$ cat src/rtl/spi_target_x1.sv
// SPI mode-0 target with TX/RX holding registers, fully oversampled in clk_spi.
// Define SPI_TGT_LSB_FIRST_EN to shift both directions LSB-first (default MSB-first).
module spi_target_x1 #(
    parameter int          DW          = 8,
    parameter logic [31:0] TX_IDLE     = 32'hFF,
    parameter int          SYNC_STAGES = 2
) (
    input  logic          clk_spi,
    input  logic          rst_spi,
    input  logic          enable,
    input  logic          spi_sck,
    input  logic          spi_cs_n,
    input  logic          spi_mosi,
    output logic          spi_miso,
    output logic          spi_miso_oe,
    input  logic [DW-1:0] tx_data,
    input  logic          tx_valid,
    output logic          tx_ready,
    output logic [DW-1:0] rx_data,
    output logic          rx_valid,
    input  logic          rx_ack,
    output logic          rx_overrun,
    output logic          tx_underrun,
    output logic          frame_abort,
    output logic          busy
);

    localparam int            CW        = $clog2(DW);
    localparam logic [DW-1:0] IDLE_WORD = TX_IDLE[DW-1:0];
    localparam logic [CW-1:0] LAST_BIT  = CW'(DW - 1);

    typedef enum logic {IDLE, ACTIVE} state_t;

`ifdef SPI_TGT_LSB_FIRST_EN
    localparam int OUT_BIT = 0;

    function automatic logic [DW-1:0] tx_shift(input logic [DW-1:0] v);
        return {1'b0, v[DW-1:1]};
    endfunction

    function automatic logic [DW-1:0] rx_shift(input logic [DW-1:0] v, input logic b);
        return {b, v[DW-1:1]};
    endfunction
`else
    localparam int OUT_BIT = DW - 1;

    function automatic logic [DW-1:0] tx_shift(input logic [DW-1:0] v);
        return {v[DW-2:0], 1'b0};
    endfunction

    function automatic logic [DW-1:0] rx_shift(input logic [DW-1:0] v, input logic b);
        return {v[DW-2:0], b};
    endfunction
`endif

    // ---------------- input synchronizers and edge strobes ----------------
    logic [SYNC_STAGES-1:0] sck_sync, cs_sync, mosi_sync;
    logic sck_d, cs_d, sync_live, cs_armed;
    logic sck_s, cs_s, mosi_s;
    logic sck_rise, sck_fall, cs_fall, cs_rise;

    // NOTE: sequential state uses non-blocking assignments so every flop samples
    // pre-edge values regardless of process ordering.
    always_ff @(posedge clk_spi) begin
        if (rst_spi) begin
            sck_sync  <= '0;
            cs_sync   <= '1;
            mosi_sync <= '0;
            sck_d     <= 1'b0;
            cs_d      <= 1'b1;
            sync_live <= 1'b0;
            cs_armed  <= 1'b0;
        end else begin
            sck_sync  <= {sck_sync[SYNC_STAGES-2:0], spi_sck};
            cs_sync   <= {cs_sync[SYNC_STAGES-2:0], spi_cs_n};
            mosi_sync <= {mosi_sync[SYNC_STAGES-2:0], spi_mosi};
            sck_d     <= sck_s;
            cs_d      <= cs_s;
            sync_live <= 1'b1;
            // The cs_n preset would fake a falling edge if reset ends mid-frame;
            // only engage after a genuine high level has reached the chain.
            if (sync_live && cs_sync[0]) cs_armed <= 1'b1;
        end
    end

    assign sck_s    = sck_sync[SYNC_STAGES-1];
    assign cs_s     = cs_sync[SYNC_STAGES-1];
    assign mosi_s   = mosi_sync[SYNC_STAGES-1];
    assign sck_rise = sck_s & ~sck_d;
    assign sck_fall = ~sck_s & sck_d;
    assign cs_fall  = ~cs_s & cs_d & cs_armed;
    assign cs_rise  = cs_s & ~cs_d;

    // ---------------- protocol state ----------------
    state_t        state, state_nx;
    logic [CW-1:0] bit_cnt, bit_cnt_nx;
    logic [DW-1:0] tx_sh, tx_sh_nx, rx_sh, rx_sh_nx;
    logic [DW-1:0] hold_data, hold_data_nx, rx_data_nx;
    logic          hold_full, hold_full_nx, rx_valid_nx;
    logic          miso_nx, miso_oe_nx;
    logic          rx_overrun_nx, tx_underrun_nx, frame_abort_nx;
    logic          reload;

    // NOTE: every signal assigned here gets a default first, so no path can
    // leave one unassigned and infer a latch.
    always_comb begin
        state_nx       = state;
        bit_cnt_nx     = bit_cnt;
        tx_sh_nx       = tx_sh;
        rx_sh_nx       = rx_sh;
        hold_data_nx   = hold_data;
        hold_full_nx   = hold_full;
        rx_data_nx     = rx_data;
        rx_valid_nx    = rx_valid;
        rx_overrun_nx  = 1'b0;
        tx_underrun_nx = 1'b0;
        frame_abort_nx = 1'b0;
        reload         = 1'b0;

        if (tx_valid && !hold_full) begin
            hold_full_nx = 1'b1;
            hold_data_nx = tx_data;
        end
        if (rx_ack) rx_valid_nx = 1'b0;

        case (state)
            IDLE: begin
                bit_cnt_nx = '0;
                if (cs_fall && enable) begin
                    reload   = 1'b1;
                    state_nx = ACTIVE;
                end
            end
            ACTIVE: begin
                if (!enable) begin
                    state_nx   = IDLE;
                    bit_cnt_nx = '0;
                end else if (cs_rise) begin
                    state_nx   = IDLE;
                    bit_cnt_nx = '0;
                    if (bit_cnt != '0) frame_abort_nx = 1'b1;
                end else if (sck_rise) begin
                    rx_sh_nx = rx_shift(rx_sh, mosi_s);
                    if (bit_cnt == LAST_BIT) begin
                        bit_cnt_nx = '0;
                        reload     = 1'b1;
                        if (!rx_valid || rx_ack) begin
                            rx_data_nx  = rx_sh_nx;
                            rx_valid_nx = 1'b1;
                        end else begin
                            rx_overrun_nx = 1'b1;
                        end
                    end else begin
                        bit_cnt_nx = bit_cnt + CW'(1);
                    end
                end else if (sck_fall && bit_cnt != '0) begin
                    // Skipped at bit 0 so a freshly loaded first bit survives the first fall.
                    tx_sh_nx = tx_shift(tx_sh);
                end
            end
            default: state_nx = IDLE;
        endcase

        // A load from tx_valid needs an empty register, consumption needs a full one.
        if (reload) begin
            if (hold_full) begin
                tx_sh_nx     = hold_data;
                hold_full_nx = 1'b0;
            end else begin
                tx_sh_nx       = IDLE_WORD;
                tx_underrun_nx = 1'b1;
            end
        end

        miso_oe_nx = (state_nx == ACTIVE);
        miso_nx    = (state_nx == ACTIVE) ? tx_sh_nx[OUT_BIT] : 1'b0;
    end

    always_ff @(posedge clk_spi) begin
        if (rst_spi) begin
            state       <= IDLE;
            bit_cnt     <= '0;
            tx_sh       <= '0;
            rx_sh       <= '0;
            hold_data   <= '0;
            hold_full   <= 1'b0;
            rx_data     <= '0;
            rx_valid    <= 1'b0;
            spi_miso    <= 1'b0;
            spi_miso_oe <= 1'b0;
            rx_overrun  <= 1'b0;
            tx_underrun <= 1'b0;
            frame_abort <= 1'b0;
        end else begin
            state       <= state_nx;
            bit_cnt     <= bit_cnt_nx;
            tx_sh       <= tx_sh_nx;
            rx_sh       <= rx_sh_nx;
            hold_data   <= hold_data_nx;
            hold_full   <= hold_full_nx;
            rx_data     <= rx_data_nx;
            rx_valid    <= rx_valid_nx;
            spi_miso    <= miso_nx;
            spi_miso_oe <= miso_oe_nx;
            rx_overrun  <= rx_overrun_nx;
            tx_underrun <= tx_underrun_nx;
            frame_abort <= frame_abort_nx;
        end
    end

    assign tx_ready = ~hold_full;
    assign busy     = (state == ACTIVE);

endmodule

$ cat config.mk
export PLATFORM = ihp-sg13g2
export DESIGN_NAME = spi_target_x1
export DESIGN_NICKNAME = d
export VERILOG_FILES = /design/src/rtl/spi_target_x1.sv
export SDC_FILE = /design/constraint.sdc
export NUM_CORES = 1
export LEC_CHECK = 0
export BUFFER_PORTS_ARGS = -buffer_cell sg13g2_buf_2
export CORE_MARGIN = 24
export CORE_UTILIZATION = 45
export CTS_CLUSTER_SIZE = 4
export DETAILED_ROUTE_END_ITERATION = 10
export GPL_ROUTABILITY_DRIVEN = 0
export PLACE_DENSITY = 0.69
export SLEW_MARGIN = 20
export SYNTH_ARGS = -nofsm -noshare
export SYNTH_HDL_FRONTEND = slang
export SYNTH_SLANG_ARGS = --single-unit
$ cat constraint.sdc
create_clock -name clk_spi -period 0.9 [get_ports clk_spi]
set_input_delay 0.09 -clock clk_spi [delete_from_list [all_inputs] [get_ports clk_spi]]
set_output_delay 0.09 -clock clk_spi [all_outputs]
set_load 0.02 [all_outputs]
# Word-level counts from Yosys, hierarchy flattened
# Cells that the tools add are included.
[word_totals]
inputBits = 16
regBits = 51
wordCells = 95
output_inout_bits = 16
[classes]
n_eq_ne = 4
reduce_logical = 18
n_addsub = 1
muxes = 35
bitwise_logic = 17
[op_table]
columns = ["op", "count"]
rows = [
  ["8-bit two-way mux", 7],
  ["1-bit two-way mux", 21],
  ["3-bit two-way mux", 4],
  ["1-bit NOT", 12],
  ["3-bit one-hot mux with 2 select lines", 1],
  ["6-bit AND reduction", 1],
  ["2-bit nonzero test", 3],
  ["6-bit OR reduction", 1],
  ["1-bit bitwise AND", 5],
  ["5-bit AND reduction", 1],
  ["1-bit logical AND", 4],
  ["2-bit by 1-bit inequality test with 1-bit output, second input constant", 2],
  ["4-bit inequality test, second input constant", 1],
  ["1-bit one-hot mux with 2 select lines", 2],
  ["4-bit AND reduction", 1],
  ["2-bit OR reduction", 2],
  ["4-bit OR reduction", 1],
  ["3-bit by 1-bit adder with 3-bit output, second input constant", 1],
  ["3-bit == test, second input constant", 1],
  ["3-bit nonzero test", 1],
  ["1-bit logical NOT", 2],
  ["1-bit logical OR", 1],
]

# Logic depth before layout (Yosys ltp)
# Gate-level depths: netlist of run 1.
[logic_depth]
word_depth = 9
mapped_depth = 6
depth_no_buf = 4

# Least setup slack after synthesis of run 1
# No wires, ideal clock.
[synth_timing]
path_kind = "register to register"
start = "register state, in the netlist busy"
end = "register spi_miso"
required_time_ns = 0.761
t_arrival_ns = 0.869
path_buffers = 1
stages_incl_launch_ff = 6
path_slack_ns = -0.108
period_less_slack_ns = 1.008
cell_sequence = "dfrbpq_1 > and2_1 > and3_1 > buf_4 > a221oi_1 > a221oi_1"
[synth_between]
elab_chain_len = 4
elab_cells_between_ends = 7
classes_between = "4 x mux; 2 x bitwise; 1 x reduce/logical"
[synth_rtl]
columns = ["item", "line_no", "text"]
rows = [
  ["start: declaration", "95", "state_t state, state_nx;"],
  ["start signal: assignment", "195", "state <= state_nx;"],
  ["1-bit NOT", "n/a", ""],
  ["1-bit one-hot mux with 2 select lines", "126", "case (state)"],
  ["1-bit NOT (no source line)", "n/a", ""],
  ["2-bit OR reduction (no source line)", "n/a", ""],
  ["end signal: assignment", "203", "spi_miso <= miso_nx;"],
  ["end: declaration", "14", "output logic spi_miso,"],
]
# Parallel ways exist; a longest one is shown, timed or not. The select of a mux whose other input is x is not followed.
# A chain may end at the register's enable or synchronous reset.

# Final worst setup path of run 1
[layout_timing]
start = "register state, in the netlist busy"
end = "register rx_data[1]"
[layout_between]
elab_chain_len = 1
[layout_rtl]
columns = ["item", "line_no", "text"]
rows = [
  ["6-bit AND reduction (no source line)", "n/a", ""],
  ["end signal: assignment", "201", "rx_data <= rx_data_nx;"],
  ["end: declaration", "19", "output logic [DW-1:0] rx_data,"],
]
# Every way passes these cells.

==> metrics.csv, run 1 <==
metric;value;unit
status;finished with violations;
violated checks;negative setup slack;
Via Count;1958;
Initial DRC Count;104;
CP max FO;8;
Internal;3.60;mW
R2R Setup Slk;-0.09;ns
most common cell in the netlist;dfrbpq_1;
hold violation count in the final report;0;
Worst EP required;1.01;ns
maximum vdd drop;6.62;mV
max_slew headroom;92.5;%
Overall Global Routing Usage;4.70;%
Yosys cell types;31;
CTS tree;built;
Worst EP arrival;1.10;ns
Worst Tran Pin Value;0.189;ns
Final HPWL DP;5340;microns
first-pass GRT wire length;11500;microns
sw frac;14.8;%
number of antenna diodes;0;
Metal2 wire length;3710;microns
Reg clk slew, reported paths;0.05;ns
Critical Path Max Stage Delay;0.21;ns
initial core utilization;46.3;%
die width;145;microns
GRT overflow;0;
DIE HEIGHT;145;microns
hold path startpoint;tx_data[2];
vias per cell;5.19;
fraction of layout cells with a size suffix above 1;25.2;%
max-fanout violation count;0;
length in cells of the worst reg-to-reg path;6;
cell area after synthesis;4240;sq um
skew final;0.00723;ns
clk sinks;51;
Pre-antenna DRT Iters;4;
area leader, netlist;dfrbpq_1;
DRC viols;0;
synth top area cells;dfrbpq_1 (59%), a21oi_1 (7.1%), nand2_1 (6.0%);
worst-path cell chain;and2_2 > nand4_1 > buf_2 > buf_8 > o21ai_1 > a21oi_1;
Inst Count DP;345;
Port Buffers;31;
main flop type after synthesis;dfrbpq_1;
Yosys reg bits;51;
pre-CTS WS;-0.103;ns
top cell type's share of synthesized area;58.9;%
num rows;25;
sw power;0.625;mW
routed wl Metal3;3140;microns
r2r endpoint;rx_data[1];
clock network power share;21.5;%
largest net degree at the start of global routing;9;
P&R area growth vs syn;33.3;%
vias in the first global route;1997;
post-layout util;61.7;%
Slowest-stage cell, CP;dfrbpq_2;
nets;388;
hold depth;3;
Max Cap Violations;0;
Gate power share;4.9;%
initial antenna violation count;0;
leading cell types by count after synthesis;dfrbpq_1 (51), nand2_1 (35), a21oi_1 (33);
H-tree levels;3;
Pleak;241;nW
fin cells;377;
Top delay family on crit path;simple AND/OR/NAND/NOR gates;
clock period minus worst slack;0.989;ns
RSZ-0062 raised after global routing;true;
Final Max Slew Viols;0;
Ys Warns;1;
hold endpoint;hold_data[2];
drt wl/cell;18.6;microns
period utilization;110;%
crit start category;flop;
Tap Cells;0;
Post-Synthesis Cells;235;
Post-Syn Area per Cell;18.1;sq um
FMAX;1010;MHz
critical path class;flop to flop;
full die area;21100;sq um
core box area;9160;sq um
CP Buf/Inv Count;2;
Fillers;516;
kind of end point of the critical path;flop;
IO Count;32;
worst min-delay path class;primary input to flop;
final setup margin;-0.0886;ns
Reg power frac;73.7;%
# setup viols final;22;
Reg-to-Reg Start;busy;
CTS Root Cell;buf_4;
DRT Wirelength;7000;microns
routed wl Metal4;150;microns
post-route ant nets;0;
Power Density;748;nW/um^2
CTS Buf Count;9;
Skew-Pair Late Insertion Delay;0.23;ns
CTS max path bufs;2;
post-synthesis sequential area ratio;58.9;%
[layout make-up]
type | count | area [sq um] | share of cell area, %
Timing Repair Buffer | 93 | 925 | 16.4
Multi-Input combinational cell | 163 | 1660 | 29.3
Clock inverter | 5 | 27.2 | 0.481
Sequential cell | 51 | 2510 | 44.4
Tie cell | 51 | 370 | 6.55
Clock buffer | 11 | 145 | 2.57
Inverter | 3 | 16.3 | 0.289
[through the flow]
stage,instance area [sq um],power (mW),hold WS (ns),TNS [ns]
3_3_place_gp,5160,3.34,0.244,-0.863
6_report,5650,4.23,0.0204,-1.26
2_1_floorplan,4640,3.27,0.148,-0.376
4_1_cts,5520,4.25,0.0105,-1.19
3_5_place_dp,5160,3.34,0.245,-1.43
5_1_grt,5650,4.39,0.00685,-3.21
[flip-flops by register name, indices dropped and copies added, names as in the netlist, 2 cells and up]
| signal | flops |
|---|---|
| sck_sync | 2 |
| rx_sh | 7 |
| rx_data | 8 |
| hold_data | 8 |
| bit_cnt | 3 |
| cs_sync | 2 |
| tx_sh | 8 |
| mosi_sync | 2 |
[worst max path at each step]
| stage | start | endpoint | slack (ns) | cells past startpoint |
|---|---|---|---|---|
| 2_1_floorplan | busy | spi_miso | -0.04 | 5 |
| 3_3_place_gp | cs_sync[1] | tx_sh[5] | -0.07 | 5 |
| 3_5_place_dp | sck_sync[1] | rx_data[7] | -0.10 | 6 |
| 4_1_cts | bit_cnt[1] | rx_data[1] | -0.1 | 6 |
| 5_1_grt | bit_cnt[1] | rx_data[1] | -0.17 | 6 |
| 6_report | busy | rx_data[1] | -0.09 | 6 |
[worst min-delay path: stages]
cell	delay, ns
buf_2	0.06
nand2_1	0.03
a21oi_1	0.05
[repair_timing]
| action | CTS | global route |
|---|---|---|
| setup buffers | 9 | 9 |
| gates resized for setup | 15 | 22 |
| hold buffers | 2 | 2 |
| setup endpoints to repair | 28 | 34 |
| hold endpoints to repair | 2 | 2 |
| pin swaps | 23 | 29 |
[logic make-up (layout without fill, tap and decap cells)]
logic type                count (synthesis)  count (layout)  share of synthesized area, %
and+or+nand+nor                         108             108                          23.1
AOI/OAI and AO/OA                        52              52                          12.5
DFF                                      51              51                          58.9
buffers and inverters                    20             112                          4.36
xor gates and xnor gates                  3               3                          1.03
other                                     1              51                         0.171
[metal layers]
| layer | share of wire [%] | GRT usage [%] | vias up |
|---|---|---|---|
| Metal4 | 2.1 | 0 | 0 |
| Metal1 | - | - | 1088 |
| Metal3 | 45 | 7.46 | 30 |
| Metal5 | 0 | 0 | - |
| Metal2 | 53 | 11.9 | 840 |
[layout by cell type, fill, tap and decap left out, types with 9 or more instances in the layout]
cell type	Yosys	routed
buf_1	9	41
tiehi	1	51
buf_4	3	13
nand2b_1	10	9
dfrbpq_1	51	43
a21oi_1	33	27
nand3_1	11	11
nor3_1	12	9
a221oi_1	10	10
buf_2	4	39
nor2b_1	13	13
nand2_2	1	9
nand2_1	35	27
[power by group through the flow]
stage | Sequential, mW | Combinational (mW) | Clock (mW)
2_1_floorplan | 3.15 | 0.119 | 0
3_3_place_gp | 3.16 | 0.184 | 0
3_5_place_dp | 3.16 | 0.187 | 0
4_1_cts | 3.11 | 0.195 | 0.944
5_1_grt | 3.11 | 0.232 | 1.04
6_report | 3.12 | 0.206 | 0.907
Note: power is estimated with default switching activity, not from simulation.
==> run 2, diff against run 1 <==
--- a/config.mk
+++ b/config.mk
@@ -5,13 +5,12 @@
 export SDC_FILE = /design/constraint.sdc
 export NUM_CORES = 1
 export LEC_CHECK = 0
-export BUFFER_PORTS_ARGS = -buffer_cell sg13g2_buf_2
 export CORE_MARGIN = 24
 export CORE_UTILIZATION = 45
 export CTS_CLUSTER_SIZE = 4
 export DETAILED_ROUTE_END_ITERATION = 10
+export DONT_BUFFER_PORTS = 1
 export GPL_ROUTABILITY_DRIVEN = 0
-export PLACE_DENSITY = 0.69
 export SLEW_MARGIN = 20
 export SYNTH_ARGS = -nofsm -noshare
 export SYNTH_HDL_FRONTEND = slang
==> constraint.sdc (replaced) <==
create_clock -name clk_spi -period 0.9 [get_ports clk_spi]
set_input_delay 0.09 -clock clk_spi [delete_from_list [all_inputs] [get_ports clk_spi]]
set_output_delay 0.09 -clock clk_spi [all_outputs]
set_load 0.005 [all_outputs]
==> run 2 against run 1 <==
Highest routed layer unchanged; count of clock-buffer cells in the layout is the same; flip-flop and latch count is the same; combinational power shrank 21%; utilization shrank 3.2 points; critical endpoint is now tx_sh[7]; the run ends with negative hold slack, negative setup slack unresolved; clock power grew 0.9%.
==> metrics.csv, run 2 (synthesis results as in run 1) <==
metric;value;unit;change
hold violation count in the final report;39;;was 0
DRT Wirelength;7050;microns;was 7000 microns
CTS max path bufs;2;;unchanged
core box area;9160;sq um;unchanged
hold path startpoint;rst_spi;;was tx_data[2]
worst min-delay path class;primary input to flop;;unchanged
CTS Buf Count;9;;unchanged
Overall Global Routing Usage;4.61;%;was 4.70%
number of antenna diodes;0;;unchanged
FF/Latch Area;2510;sq um;about the same
kind of end point of the critical path;flop;;unchanged
post-layout util;58.5;%;was 61.7%
sw power;0.606;mW;was 0.625 mW
clk sinks;51;;unchanged
full die area;21100;sq um;unchanged
Via Count;1848;;was 1958
max-fanout violation count;0;;unchanged
critical path class;flop to flop;;unchanged
Slowest-stage cell, CP;dfrbpq_1;;was dfrbpq_2
Hold WS;-0.0941;ns;was 0.0204 ns
violated checks;negative hold slack, negative setup slack;;was negative setup slack
skew final;0.00602;ns;was 0.00723 ns
Reg clk slew, reported paths;0.05;ns;about the same
worst-path cell chain;nor2b_2 > buf_1 > and3_1 > a221oi_1 > a221oi_1;;was and2_2 > nand4_1 > buf_2 > buf_8 > o21ai_1 > a21oi_1
maximum vdd drop;6.72;mV;was 6.62 mV
Post-Route Setup TNS;-2.31;ns;was -1.26 ns
P&R area growth vs syn;26.3;%;was 33.3%
clock network power share;21.8;%;was 21.5%
Design Area, Final;5360;sq um;was 5650 sq um
Critical Path Max Stage Delay;0.20;ns;was 0.21 ns
Tap Cells;0;;unchanged
RSZ-0062 raised after global routing;true;;unchanged
CP Buf/Inv Count;1;;was 2
Skew-Pair Late Insertion Delay;0.24;ns;was 0.23 ns
CTS Root Cell;buf_4;;unchanged
biggest regs;hold_data (8), rx_data (8), tx_sh (8);;unchanged
crit start category;flop;;unchanged
# setup viols final;28;;was 22
Final Max Slew Viols;0;;unchanged
die width;145;microns;unchanged
Initial DRC Count;128;;was 104
drt wl/cell;20.9;microns;was 18.6 microns
status;finished with violations;;unchanged
Reg power frac;74.3;%;was 73.7%
CP Launch Point;sck_sync[1];;was busy
GRT overflow;0;;unchanged
period utilization;117;%;was 110%
Power Density;782;nW/um^2;was 748 nW/um^2
DRC viols;0;;unchanged
crit-path most repeated cell;a221oi_1;;
DP Area;4780;sq um;was 5160 sq um
most common cell after layout, fill and taps aside;tiehi;;unchanged
vias in the first global route;1898;;was 1997
nets;348;;was 388
num rows;25;;unchanged
Metal2 wire length;3720;microns;was 3710 microns
H-tree levels;3;;unchanged
vias per cell;5.48;;was 5.19
Reg-to-Reg Start;sck_sync[1];;was busy
Worst EP required;0.99;ns;was 1.01 ns
hold_buf cts;11;;was 2
Fillers;503;;was 516
largest net degree at the start of global routing;50;;was 9
Port Buffers;0;;was 31
routed wl Metal3;3120;microns;was 3140 microns
Internal;3.59;mW;was 3.60 mW
Worst Tran Pin Value;0.223;ns;was 0.189 ns
routed wl Metal4;207;microns;was 150 microns
IO Count;32;;unchanged
CP max FO;4;;was 8
DIE HEIGHT;145;microns;unchanged
Pleak;261;nW;was 241 nW
initial antenna violation count;0;;unchanged
R2R Setup Slk;-0.15;ns;was -0.09 ns
Top delay family on crit path;compound AO/OA/AOI/OAI gates;;was simple AND/OR/NAND/NOR gates
clock period minus worst slack;1.05;ns;was 0.989 ns
commonest non-fill, non-tap cells in the layout;tiehi (51), dfrbpq_1 (45), a21oi_1 (30);;was tiehi (51), dfrbpq_1 (43), buf_1 (41)
sw frac;14.4;%;was 14.8%
fraction of layout cells with a size suffix above 1;15.4;%;was 25.2%
Worst EP arrival;1.15;ns;was 1.10 ns
initial core utilization;46.3;%;unchanged
final setup margin;-0.154;ns;was -0.0886 ns
FMAX;949;MHz;was 1010 MHz
Pre-antenna DRT Iters;4;;unchanged
Final HPWL DP;4870;microns;was 5340 microns
Gate power share;3.9;%;was 4.9%
Max Cap Violations;0;;unchanged
max_slew headroom;91.1;%;was 92.5%
CTS tree;built;;unchanged
post-route ant nets;0;;unchanged
area of the multi-input gates;1600;sq um;was 1660 sq um
first-pass GRT wire length;11300;microns;was 11500 microns
-- run 2: cell types whose count changed in the layout (fill, tap and decap cells not counted), sizes merged --
cell         before  now
buf             100   53
dlygate4sd3       4   11
-- run 2: worst reg2reg max path, delay by kind of cell (launching register included) --
family | cells | stage delay, ns
DFF | 1 | 0.20
buffers and inverters | 1 | 0.10
AOI/OAI and AO/OA | 2 | 0.31
and+or+nand+nor | 2 | 0.30
-- run 2: repair_timing --
action                                 CTS  global route
gates resized for setup                 12            15
setup endpoints to repair               27            33
endpoints found under the hold margin   49            38
pin swaps                               20            16
setup buffers                            4             5
-- run 2: cell type report --
class | count | share of cell area (%)
repair buffers | 53 | 12.8
clock buffers | 11 | 2.71
clock inverters | 5 | 0.508
tie cells | 51 | 6.91
multi-input cells | 163 | 29.9
inverters | 3 | 0.305
flip-flops and latches | 51 | 46.8
-- run 2: layer usage --
layer   GRT usage, %  vias to the layer above  share of wire (%)
Metal1             -                     1009                  -
Metal2          11.8                      809                 53
Metal3          7.08                       30                 44
Metal4        0.0644                        0                2.9
Metal5             0                        -                  0
-- run 2: path summary, 6_finish.rpt --
| path | to | depth (start not counted) |
|---|---|---|
| max reg2reg | tx_sh[7] | 5 |
| max | tx_sh[7] | 5 |
| min reg2reg | hold_data[7] | 2 |
| min | hold_data[7] | 1 |
-- run 2: through the flow --
step                std cells  power [mW]  hold WS [ns]  setup WS (ns)
floorplan                 285        3.27         0.148        -0.0295
global placement          301        3.28         0.163        -0.0713
detailed placement        301        3.29         0.162        -0.0923
CTS                       332        4.22       -0.0893        -0.0952
global route              337        4.33        -0.102         -0.238
finish                    337        4.19       -0.0941         -0.154
-- run 2: power groups by stage --
| stage | Sequential (mW) | Combinational (mW) | Clock (mW) |
|---|---|---|---|
| floorplan | 3.15 | 0.117 | 0 |
| global placement | 3.16 | 0.126 | 0 |
| detailed placement | 3.16 | 0.129 | 0 |
| CTS | 3.11 | 0.156 | 0.949 |
| global route | 3.11 | 0.183 | 1.03 |
| finish | 3.12 | 0.162 | 0.915 |
